`config.mk`:
```
export PLATFORM = ihp-sg13g2
export DESIGN_NAME = multicycle_ctrl_v2
export DESIGN_NICKNAME = d
export VERILOG_FILES = /design/src/rtl/ctrl_pkg.sv /design/src/rtl/ctrl_wait_cnt.sv /design/src/rtl/multicycle_ctrl_v2.sv
export SDC_FILE = /design/constraint.sdc
export NUM_CORES = 1
export LEC_CHECK = 0
export BUFFER_PORTS_ARGS = -buffer_cell sg13g2_buf_2
export CAP_MARGIN = 20
export CORE_MARGIN = 22
export CORE_UTILIZATION = 50
export CTS_BUF_LIST = sg13g2_buf_4
export CTS_CLUSTER_DIAMETER = 120
export CTS_CLUSTER_SIZE = 8
export DETAILED_ROUTE_END_ITERATION = 10
export PLACE_DENSITY = 0.71
export SYNTH_ARGS = -nofsm -noshare
export SYNTH_HDL_FRONTEND = slang
export SYNTH_SLANG_ARGS = --single-unit
```
`constraint.sdc`:
```
create_clock -name Clk -period 1.5 [get_ports Clk]
set_clock_uncertainty 0.05 [all_clocks]
set_input_delay 0.15 -clock Clk [delete_from_list [all_inputs] [get_ports Clk]]
set_output_delay 0.15 -clock Clk [all_outputs]
set_load 0.005 [all_outputs]
```
`src/rtl/ctrl_pkg.sv`:
```
// Shared encodings for the multicycle control FSM: state codes,
// opcodes, ALU function codes and opcode classification helpers.
package ctrl_pkg;

    typedef enum logic [3:0] {
        S_IF    = 4'd0,
        S_DEC   = 4'd1,
        S_EX    = 4'd2,
        S_AWB   = 4'd3,
        S_MADDR = 4'd4,
        S_MWR   = 4'd5,
        S_MRD   = 4'd6,
        S_LWB   = 4'd7,
        S_BR    = 4'd8,
        S_TRAP  = 4'd9
    } state_e;

    localparam logic [5:0] OP_RTYPE = 6'b100000;
    localparam logic [5:0] OP_LI    = 6'b111000;
    localparam logic [5:0] OP_LUI   = 6'b111001;
    localparam logic [5:0] OP_ADDI  = 6'b110000;
    localparam logic [5:0] OP_ANDI  = 6'b110010;
    localparam logic [5:0] OP_ORI   = 6'b110011;
    localparam logic [5:0] OP_LB    = 6'b000011;
    localparam logic [5:0] OP_SB    = 6'b000111;
    localparam logic [5:0] OP_LW    = 6'b001111;
    localparam logic [5:0] OP_SW    = 6'b011111;
    localparam logic [5:0] OP_B     = 6'b111111;
    localparam logic [5:0] OP_BEQ   = 6'b000000;
    localparam logic [5:0] OP_BNE   = 6'b000001;

    localparam logic [3:0] ALU_ADD  = 4'b0000;
    localparam logic [3:0] ALU_SUB  = 4'b0001;

    // State following DEC for a non-nop instruction.
    function automatic state_e dec_next(input logic [5:0] op);
        case (op)
            OP_RTYPE, OP_LI, OP_LUI,
            OP_ADDI, OP_ANDI, OP_ORI:    return S_EX;
            OP_LB, OP_SB, OP_LW, OP_SW:  return S_MADDR;
            OP_B, OP_BEQ, OP_BNE:        return S_BR;
            default:                     return S_TRAP;
        endcase
    endfunction

    function automatic logic is_load(input logic [5:0] op);
        return (op == OP_LB) || (op == OP_LW);
    endfunction

    function automatic logic is_byte(input logic [5:0] op);
        return (op == OP_LB) || (op == OP_SB);
    endfunction

endpackage

```
`src/rtl/ctrl_wait_cnt.sv`:
```
// Wait-cycle counter shared by fetch and data-memory handshakes;
// expired marks the WAIT_MAX-th consecutive waiting cycle.
module ctrl_wait_cnt #(
    parameter int WAIT_MAX   = 15,
    parameter int WAIT_CNT_W = 4
) (
    input  logic clk,
    input  logic clr,
    input  logic en,
    output logic expired
);

    logic [WAIT_CNT_W-1:0] cnt_q;
    logic [WAIT_CNT_W-1:0] cnt_d;

    always_comb begin
        cnt_d = cnt_q;
        if (clr) begin
            cnt_d = '0;
        end else if (en) begin
            cnt_d = cnt_q + WAIT_CNT_W'(1);
        end
    end

    always_ff @(posedge clk) begin
        cnt_q <= cnt_d;
    end

    assign expired = (cnt_q == WAIT_CNT_W'(WAIT_MAX - 1));

endmodule

```
`src/rtl/multicycle_ctrl_v2.sv`:
```
// Multicycle datapath control FSM with fetch/memory handshakes and trap.
// Define PERF_CNT_EN to add the Retired instruction counter output.
module multicycle_ctrl_v2
    import ctrl_pkg::*;
#(
    parameter int INSTR_W    = 32,
    parameter int ALU_FUNC_W = 4,
    parameter int WAIT_MAX   = 15,
    parameter int WAIT_CNT_W = 4
) (
    input  logic                  Clk,
    input  logic                  Reset,
    input  logic [INSTR_W-1:0]    Instr,
    input  logic                  Instr_Valid,
    input  logic                  Zero,
    input  logic                  Mem_Ready,
    output logic                  PC_Sel,
    output logic                  PC_LdEn,
    output logic                  PC_Reset,
    output logic                  RF_B_Sel,
    output logic                  RF_WrData_Sel,
    output logic                  RF_WrEn,
    output logic                  ALU_Bin_Sel,
    output logic [ALU_FUNC_W-1:0] ALU_func,
    output logic                  MEM_WrEn,
    output logic                  MEM_RdEn,
    output logic                  MEM_ByteOp,
    output logic                  Illegal,
    output logic                  Timeout,
    output logic [3:0]            State
`ifdef PERF_CNT_EN
    ,
    output logic [31:0]           Retired
`endif
);

    state_e               state_q, state_d;
    logic [INSTR_W-1:0]   ir_q, ir_d;
    logic                 pc_reset_q;
    logic                 waiting, wait_clr, wait_exp, timeout;
    logic [5:0]           op;
    logic [3:0]           fn;
    logic [3:0]           alu;

    assign op = ir_q[INSTR_W-1 -: 6];
    assign fn = ir_q[3:0];

    ctrl_wait_cnt #(
        .WAIT_MAX   (WAIT_MAX),
        .WAIT_CNT_W (WAIT_CNT_W)
    ) u_wait (
        .clk     (Clk),
        .clr     (wait_clr),
        .en      (waiting),
        .expired (wait_exp)
    );

    always_comb begin
        state_d = state_q;
        ir_d    = ir_q;
        waiting = 1'b0;
        case (state_q)
            S_IF: begin
                if (Instr_Valid) begin
                    ir_d    = Instr;
                    state_d = S_DEC;
                end else begin
                    waiting = 1'b1;
                end
            end
            S_DEC:   state_d = (ir_q == '0) ? S_IF : dec_next(op);
            S_EX:    state_d = S_AWB;
            S_MADDR: state_d = is_load(op) ? S_MRD : S_MWR;
            S_MWR, S_MRD: begin
                if (Mem_Ready) begin
                    state_d = (state_q == S_MRD) ? S_LWB : S_IF;
                end else begin
                    waiting = 1'b1;
                    if (wait_exp) state_d = S_IF;
                end
            end
            default: state_d = S_IF;
        endcase
        if (Reset) begin
            state_d = S_IF;
            ir_d    = '0;
        end
        timeout  = waiting & wait_exp & ~Reset;
        wait_clr = Reset | ~waiting | wait_exp;
    end

    always_ff @(posedge Clk) begin
        state_q    <= state_d;
        ir_q       <= ir_d;
        pc_reset_q <= Reset;
    end

    always_comb begin
        PC_Sel        = 1'b0;
        PC_LdEn       = 1'b0;
        RF_B_Sel      = 1'b0;
        RF_WrData_Sel = 1'b0;
        RF_WrEn       = 1'b0;
        ALU_Bin_Sel   = 1'b0;
        alu           = ALU_ADD;
        MEM_WrEn      = 1'b0;
        MEM_RdEn      = 1'b0;
        MEM_ByteOp    = 1'b0;
        Illegal       = 1'b0;
        case (state_q)
            S_DEC: begin
                RF_B_Sel = (op != OP_RTYPE);
                if (ir_q == '0) PC_LdEn = 1'b1;
                else if (dec_next(op) == S_BR) alu = ALU_SUB;
            end
            S_EX: begin
                ALU_Bin_Sel = (op != OP_RTYPE);
                if (op == OP_RTYPE) alu = fn;
                else if (op != OP_LI && op != OP_LUI) alu = op[3:0];
            end
            S_AWB: begin
                RF_WrEn       = 1'b1;
                RF_WrData_Sel = 1'b1;
                PC_LdEn       = 1'b1;
            end
            S_MWR: begin
                MEM_WrEn = ~timeout;
                PC_LdEn  = Mem_Ready | timeout;
            end
            S_MRD: begin
                MEM_RdEn = ~timeout;
                PC_LdEn  = timeout;
            end
            S_LWB: begin
                RF_WrEn = 1'b1;
                PC_LdEn = 1'b1;
            end
            S_BR: begin
                PC_LdEn = 1'b1;
                PC_Sel  = (op == OP_B) | ((op == OP_BEQ) & Zero)
                        | ((op == OP_BNE) & ~Zero);
            end
            S_TRAP: begin
                Illegal = 1'b1;
                PC_LdEn = 1'b1;
            end
            default: ;
        endcase
        // Address setup is held steady for the whole memory access.
        if (state_q inside {S_MADDR, S_MWR, S_MRD, S_LWB}) begin
            ALU_Bin_Sel = 1'b1;
            MEM_ByteOp  = is_byte(op);
        end
    end

    assign ALU_func = ALU_FUNC_W'(alu);
    assign Timeout  = timeout;
    assign PC_Reset = pc_reset_q;
    assign State    = state_q;

`ifdef PERF_CNT_EN
    logic [31:0] retired_q, retired_d;

    always_comb begin
        retired_d = retired_q;
        if (PC_LdEn && state_q != S_TRAP && !timeout) begin
            retired_d = retired_q + 32'd1;
        end
        if (Reset) retired_d = '0;
    end

    always_ff @(posedge Clk) begin
        retired_q <= retired_d;
    end

    assign Retired = retired_q;
`endif

endmodule

```
==> results.toml, run 1 <==
[cts]
htree_num_levels = 3
cts_tree = "built"
clock_latency_ps = 220
clk_path_buf_depth = 2
holdBufCountCts = 0
cts-root-buf = "buf_4"
cts_buffers = 9
cts_num_sinks = 45
path_clk_slew_ps = 50

[detailed_routing]
drc_errors = 0
drt-total-wl_um = 9676
ant_nets = 0
vias_per_cell = 5.725
drtPass1Iterations = 4
wl_per_cell_um = 21.84
drtIter0Drc = 128
num_vias = 2536

[finish]
stdcell_area_mm2 = 0.005855
final_cell_mix = "70 x nand2_1, 57 x buf_2, 45 x tiehi"
drive_gt1_share_pct = 19.64
nNetsFinal = 479
diodes = 0
area_growth_pct = 23.40
final_cell_count_no_fill = 443
mostFrequentLayoutCell = "nand2_1"

[timing]
slew_headroom_pct = 90.42
tightest_slew_ps = 240.3
fanout_violations = 0
finalHoldViolCount = 0
final_max_slew_viol_count = 0
period_minus_slack_ps = 1438
setup_viol = 0
fmax_mhz = 695.4
tns_ps = 0
holdWs_ps = 36.27
rsz0062_at_grt = "true"
min_period_over_period_pct = 95.87

[die]
die_h_um = 141.4
fp-row-count = 25
die-area_mm2 = 0.02000
n_tap_cell = 0
ios = 57
start_util_pct = 51.78
fp.coreArea_mm2 = 0.009163
dieWidth_um = 141.4

[place]
portBuffers = 56
dp_cells = 428
gp_congestion = 0.5299
post_dp_cell_area_mm2 = 0.005570
dp_hpwl_um = 7725

[yosys]
synth.avg_cell_area_um2 = 14.78
synth_seq_area_share_pct = 46.46
syn_inst = 321
synth-seq-cells = 45
synth_area_mm2 = 0.004745
ys_types = 31
yosys_warnings = 1

[setup_path]
crit_slowest_cell = "dfrbpq_2"
cp.buffers_inverters = 2
path_max_fanout = 8
cpMostUsedCell = "nand2b_1"
slowest_delay_ps = 230
worstSetupEndpointType = "output port"
crit_chain = "buf_4 > nand2b_1 > a21o_1 > a21oi_2 > nand2b_1 > nor4_2 > buf_2"
path_delay_family = "simple AND/OR/NAND/NOR gates"
cp-start-kind = "flop"
cp.required_ps = 1300
crit_arrival_ps = 1240
path_class = "flop to output port"

[power_and_ir_drop]
p_leak_nw = 227.7
powerDensity_mw_per_mm2 = 699.4
peakVddDrop_mv = 9.609

[global_routing]
grt_usage_pct = 6.719
grt_pass1_wl_um = 15140
first_global_vias = 2563
overflow = 0
antenna_found_initial = 0
grt_max_degree = 9

[run_status]
status = "complete, no violations"

[job]
maxCapViolCount = 0

[worst_hold_path]
hold_path_class = "input pin to flop"
-- state kept, by name (all words and copies together) (netlist names), named ones only --
name,flops
PC_Reset,1
State,4
ir_q,32
u_wait.cnt_q,4
-- final timing paths --
| check | startpoint | to | slack (ps) | cells after the start |
|---|---|---|---|---|
| worst min register to register | flop | State[3] | 250 | 2 |
| worst min-delay path | Reset | PC_Reset | 40 | 1 |
| worst max register to register | State[3] | flop | 160 | 6 |
| worst max-delay path | State[1] | MEM_RdEn | 60 | 7 |
-- layer usage --
layer | part of all wire, % | GRT usage (%) | wire [um]
Metal5 | 0 | 0 | 0
Metal4 | 3.5 | 0 | 337
Metal3 | 47 | 10.86 | 4541
Metal2 | 50 | 16.74 | 4796
-- logic make-up after synthesis --
kind of cell              count (synthesis)  share of synthesized area [%]
muxes                                     5                          1.912
DFF                                      45                          46.46
buffers and inverters                    32                          5.622
and+or+nand+nor                         166                          30.59
AOI/OAI and AO/OA                        70                          14.64
other                                     1                         0.1530
xor gates and xnor gates                  2                         0.6119
-- report_power, final --
group | switching [mW] | internal, mW | total [mW]
logic | 0.844 | 0.635 | 1.48
registers | 0.140 | 1.99 | 2.13
clock network | 0.255 | 0.226 | 0.482
-- cell usage after synthesis --
| cell type | number | area (um2) |
|---|---|---|
| a22oi_1 | 2 | 21.70 |
| buf_1 | 11 | 79.83 |
| a21o_1 | 5 | 63.50 |
| and4_1 | 1 | 14.52 |
| nor2_1 | 16 | 116.1 |
| nand4_1 | 8 | 87.09 |
| xnor2_1 | 2 | 29.03 |
| nor4_1 | 9 | 97.98 |
| nand2b_1 | 10 | 90.72 |
| buf_8 | 1 | 23.59 |
| or3_1 | 1 | 12.70 |
| nand3b_1 | 4 | 50.80 |
| and3_1 | 3 | 38.10 |
| a221oi_1 | 7 | 101.6 |
| inv_1 | 11 | 59.88 |
| mux2_1 | 5 | 90.72 |
| nor3_1 | 9 | 81.65 |
| or4_1 | 1 | 14.52 |
| a21oi_1 | 43 | 390.1 |
| buf_4 | 4 | 58.06 |
| dfrbpq_1 | 45 | 2204 |
| nor3_2 | 1 | 16.33 |
| and2_1 | 7 | 63.50 |
| buf_2 | 5 | 45.36 |
| or2_1 | 2 | 18.14 |
| nand3_1 | 13 | 117.9 |
| nor2b_1 | 8 | 72.58 |
| nor4_2 | 2 | 43.55 |
| o21ai_1 | 13 | 117.9 |
| nand2_1 | 71 | 515.3 |
| tiehi | 1 | 7.258 |
-- final cells by class --
type	count	area (um2)
tie cells	45	326.6
multi-input cells	243	2353
clock inverters	3	16.33
fillers	501	3308
repair buffers	87	756.6
flip-flops and latches	45	2212
clock buffers	9	130.6
inverters	11	59.88
-- metrics by stage --
step / power (mW) / setup WS, ps / utilization (%)
after CTS: 4.039 / 3.848 / 62.65
after global routing: 4.339 / -49.04 / 63.90
after floorplan: 3.117 / 383.1 / -
after global placement: 3.513 / 160.5 / 60.79
final: 4.095 / 61.93 / 63.90
after detailed placement: 3.530 / 156.7 / 60.79
-- timing repair --
| action | 4_1_cts | 5_1_grt |
|---|---|---|
| setup endpoints to repair | 4 | 7 |
| setup buffers | 1 | 2 |
| pin swaps | 2 | 7 |
| resized for setup | 5 | 14 |
No activity file was read; power rests on OpenSTA's default activity.
==> inputs of run 2 (changes only) <==
==> constraint.sdc (replaced) <==
create_clock -name Clk -period 1.9 [get_ports Clk]
set_clock_uncertainty 0.05 [all_clocks]
set_input_delay 0.19 -clock Clk [delete_from_list [all_inputs] [get_ports Clk]]
set_output_delay 0.19 -clock Clk [all_outputs]
set_load 0.005 [all_outputs]
==> results.toml, run 2 (synthesis gave the netlist of run 1 again) <==
[detailed_routing]
num_vias = 2445
topRoutingLayerUsed = "Metal4"
wl_metal4_um = 147
wl_metal2_um = 4760
wl_per_cell_um = 21.31
drt-total-wl_um = 9314
ant_nets = 0
drtIter0Drc = 149
vias_per_cell = 5.595
metal3_length_um = 4407
drtPass1Iterations = 4
drc_errors = 0

[timing]
period_minus_slack_ps = 1683
min_period_over_period_pct = 88.57
tns_ps = 0
tightest_slew_ps = 266.9
setup_viol = 0
fmax_mhz = 594.3
rsz0062_at_grt = "false"
finalHoldViolCount = 0
slew_headroom_pct = 89.35
fanout_violations = 0
final_max_slew_viol_count = 0

[power_and_ir_drop]
internal_power_mw = 2.194
power_frac_clock_pct = 12.1
pwr-share-comb_pct = 33.9
p_sw_mw = 0.9210
p_leak_nw = 239.4
p_sw_share_pct = 29.56
peakVddDrop_mv = 4.824
power_frac_seq_pct = 54.0
powerDensity_mw_per_mm2 = 547.2
power.total_mw = 3.116

[die]
dieWidth_um = 141.4
start_util_pct = 51.78
fp-row-count = 25
ios = 57
die-area_mm2 = 0.02000
die_h_um = 141.4
n_tap_cell = 0
fp.coreArea_mm2 = 0.009163

[setup_path]
cp.required_ps = 1660
timing.rr.start = "State[1]"
path_max_fanout = 6
worstSetupEndpointType = "output port"
path_class = "flop to output port"
crit_arrival_ps = 1440
cp-start-kind = "flop"
reg2reg_depth = 6
r2r_slack_ps = 440

[run_status]
status = "complete, no violations"

[finish]
area_growth_pct = 20.00
mostFrequentLayoutCell = "nand2_1"
stdcell_area_mm2 = 0.005694
largest_reg_flops = 32
seqCellArea_mm2 = 0.002205
regMostFlops = "ir_q"
drive_gt1_share_pct = 15.56
multi_input_area_mm2 = 0.002266
final_cell_mix = "71 x nand2_1, 56 x buf_2, 45 x dfrbpq_1, 45 x tiehi, 43 x a21oi_1"
diodes = 0
nNetsFinal = 473
fillers = 500

[cts]
cts_buffers = 9
cts_tree = "built"
cts_num_sinks = 45
path_clk_slew_ps = 40
cts_setup_buffers = 0
cts-root-buf = "buf_4"
clk_path_buf_depth = 2
cts-resized-gates = 0
holdBufCountCts = 0
htree_num_levels = 3
clock_latency_ps = 230

[worst_hold_path]
hold_path_class = "input pin to flop"
hold_start = "Instr[18]"
hold_end = "ir_q[18]"
hold_depth = 3

[place]
gp_congestion = 0.5300
portBuffers = 56
dp_hpwl_um = 7585
post_dp_cell_area_mm2 = 0.005547

[global_routing]
grt_pass1_wl_um = 15090
grt_max_degree = 9
grt_usage_pct = 6.684
first_global_vias = 2611
antenna_found_initial = 0
overflow = 0

[job]
maxCapViolCount = 0
==> run 2: final cells by class <==
cell class              count  area share [%]
clock buffers               9           2.294
clock inverters             3          0.2868
inverters                  11           1.052
multi-input cells         243           39.80
flip-flops and latches     45           38.72
tie cells                  45           5.736
repair buffers             81           12.11
==> run 2: per-layer routing <==
metal	global-route usage [%]	up-vias
Metal5	0	-
Metal4	0	0
Metal3	11.18	41
Metal2	16.15	1070
Metal1	-	1334
==> run 2: how the worst max path moves through the flow <==
| stage | from | to | cells past startpoint |
|---|---|---|---|
| finish | ir_q[27] | PC_LdEn | 7 |
| global placement | ir_q[27] | PC_LdEn | 7 |
| floorplan | ir_q[27] | PC_LdEn | 7 |
| global route | ir_q[27] | PC_LdEn | 7 |
| detailed placement | ir_q[27] | PC_LdEn | 7 |
| CTS | ir_q[27] | PC_LdEn | 7 |
==> run 2: critical path, cell delays in order (launching register included) <==
cell and delay, ps:
dfrbpq_1 220, buf_1 130, nor4_2 190, nand2_1 150, or3_1 250, nand3b_1 130, nand4_1 60, buf_2 80
==> run 2: power by group through the flow <==
stage	Combinational (mW)	Sequential (mW)	Clock (mW)
floorplan	0.815	1.65	0
global placement	1.05	1.69	0
detailed placement	1.05	1.70	0
CTS	1.06	1.68	0.396
global route	1.18	1.70	0.425
finish	1.05	1.68	0.378
==> run 2: metrics by stage <==
stage                     cells  setup WS (ps)  util, %  hold slack [ps]
final                       437          217.2    62.14            80.64
after detailed placement    425          465.4    60.53            236.6
after CTS                   437          200.7    62.14            65.80
after global routing        437          101.3    62.14            56.82
after floorplan             365          780.6        -            172.2
after global placement      425          468.4    60.53            239.0
==> inputs of run 3 (changes only) <==
--- a/config.mk
+++ b/config.mk
@@ -7,6 +7,7 @@
 export LEC_CHECK = 0
 export BUFFER_PORTS_ARGS = -buffer_cell sg13g2_buf_2
 export CAP_MARGIN = 20
+export CORE_ASPECT_RATIO = 2
 export CORE_MARGIN = 22
 export CORE_UTILIZATION = 50
 export CTS_BUF_LIST = sg13g2_buf_4
==> results.toml, run 3 (synthesis gave the netlist of run 1 again) <==
[run_status]
status = "complete, no violations"

[power_and_ir_drop]
p_leak_nw = 246.4
powerDensity_mw_per_mm2 = 554.0
peakVddDrop_mv = 11.79

[cts]
cts_tree = "built"
cts_num_sinks = 45
htree_num_levels = 3
cts-resized-gates = 0
cts-root-buf = "buf_4"
path_clk_slew_ps = 50
clock_latency_ps = 240
holdBufCountCts = 0
cts_setup_buffers = 0
cts_buffers = 9
clk_path_buf_depth = 2

[place]
place_ws_ps = 397.8
dp_hpwl_um = 8776
portBuffers = 56
gp_congestion = 0.5096
dp_cells = 424

[global_routing]
antenna_found_initial = 0
grt_max_degree = 9
first_global_vias = 2475
grt_usage_pct = 7.377
grt_pass1_wl_um = 16150
overflow = 0

[setup_path]
path_max_fanout = 8
slowest_delay_ps = 240
path_delay_family = "simple AND/OR/NAND/NOR gates"
reg2reg_depth = 7
r2r_end = "ir_q[11]"
worstSetupEndpointType = "output port"
cp.required_ps = 1660
crit_slowest_cell = "dfrbpq_1"
timing.rr.start = "State[0]"
path_class = "flop to output port"
cp.depth = 7
cp.buffers_inverters = 2
r2r_slack_ps = 380
crit_arrival_ps = 1430
cpMostUsedCell = "nand2b_1"
crit_end = "MEM_RdEn"
crit_chain = "buf_1 > nand2b_1 > a21o_1 > a21oi_1 > nand2b_1 > nor4_1 > buf_2"
cp-start-kind = "flop"
critPathLaunch = "State[0]"

[timing]
tns_ps = 0
slew_headroom_pct = 88.05
tightest_slew_ps = 299.6
fanout_violations = 0
layout_setup_ws_ps = 234.2
finalHoldViolCount = 0
setup_viol = 0
fmax_mhz = 600.3
min_period_over_period_pct = 87.67
final_max_slew_viol_count = 0
holdWs_ps = 74.83
period_minus_slack_ps = 1666
rsz0062_at_grt = "false"

[die]
die_h_um = 181.8
fp.coreArea_mm2 = 0.009341
n_tap_cell = 0
die-area_mm2 = 0.02052
dieWidth_um = 112.9
start_util_pct = 50.80
ios = 57
fp-row-count = 36

[detailed_routing]
vias_per_cell = 5.924
ant_nets = 0
drc_errors = 0
wl_per_cell_um = 23.96
drtPass1Iterations = 4
drtIter0Drc = 213
drt-total-wl_um = 10450
num_vias = 2583

[finish]
mostFrequentLayoutCell = "nand2_1"
regMostFlops = "ir_q"
largest_reg_flops = 32
diodes = 0
nNetsFinal = 472
drive_gt1_share_pct = 15.60
final_cell_count_no_fill = 436
area_growth_pct = 19.85
final_cell_mix = "71 x nand2_1, 56 x buf_2, 45 x dfrbpq_1, 45 x tiehi, 43 x a21oi_1"
fin_util_pct = 60.88

[job]
maxCapViolCount = 0

[worst_hold_path]
hold_path_class = "input pin to flop"
-- run 3: metal layers --
layer	global-route usage, %	up-vias	part of all wire [%]	wire length, um
Metal1	-	1335	-	-
Metal2	21.64	1151	56	5864
Metal3	8.268	97	34	3540
Metal4	1.370	0	10	1043
Metal5	0	-	0	0
-- run 3: how the worst min path moves through the flow --
stage                     endpoint  cells after the start  slack (ps)  startpoint
after CTS                 ir_q[24]                      3          60   Instr[24]
after global placement     ir_q[4]                      2         240     ir_q[4]
after global routing       ir_q[0]                      3          50    Instr[0]
after floorplan           PC_Reset                      0         170       Reset
after detailed placement  ir_q[15]                      2         240    ir_q[15]
final                      ir_q[7]                      3          70    Instr[7]
-- run 3: worst reg2reg max path, stage delays in order (launching register included) --
cell and delay [ps]:
dfrbpq_1 220, nor4_2 210, and2_1 220, buf_1 190, buf_1 160, buf_1 190
nand2_1 90, a21oi_1 70
-- run 3: layout make-up --
class                   instances  area [um2]
multi-input cells             243        2266
tie cells                      45       326.6
clock buffers                   9       130.6
flip-flops and latches         45        2205
repair buffers                 80       682.2
clock inverters                 3       16.33
fillers                       524        3654
inverters                      11       59.88
-- run 3: power by group --
group / total, mW / internal (mW) / switching (mW)
Combinational: 1.09 / 0.445 / 0.641
Clock: 0.383 / 0.179 / 0.204
Sequential: 1.68 / 1.57 / 0.113
-- run 3: stage by stage --
step                total power, mW  instance area (um2)
floorplan                     2.461                 5064
global placement              2.774                 5539
detailed placement            2.789                 5539
CTS                           3.172                 5686
global route                  3.350                 5686
finish                        3.150                 5686
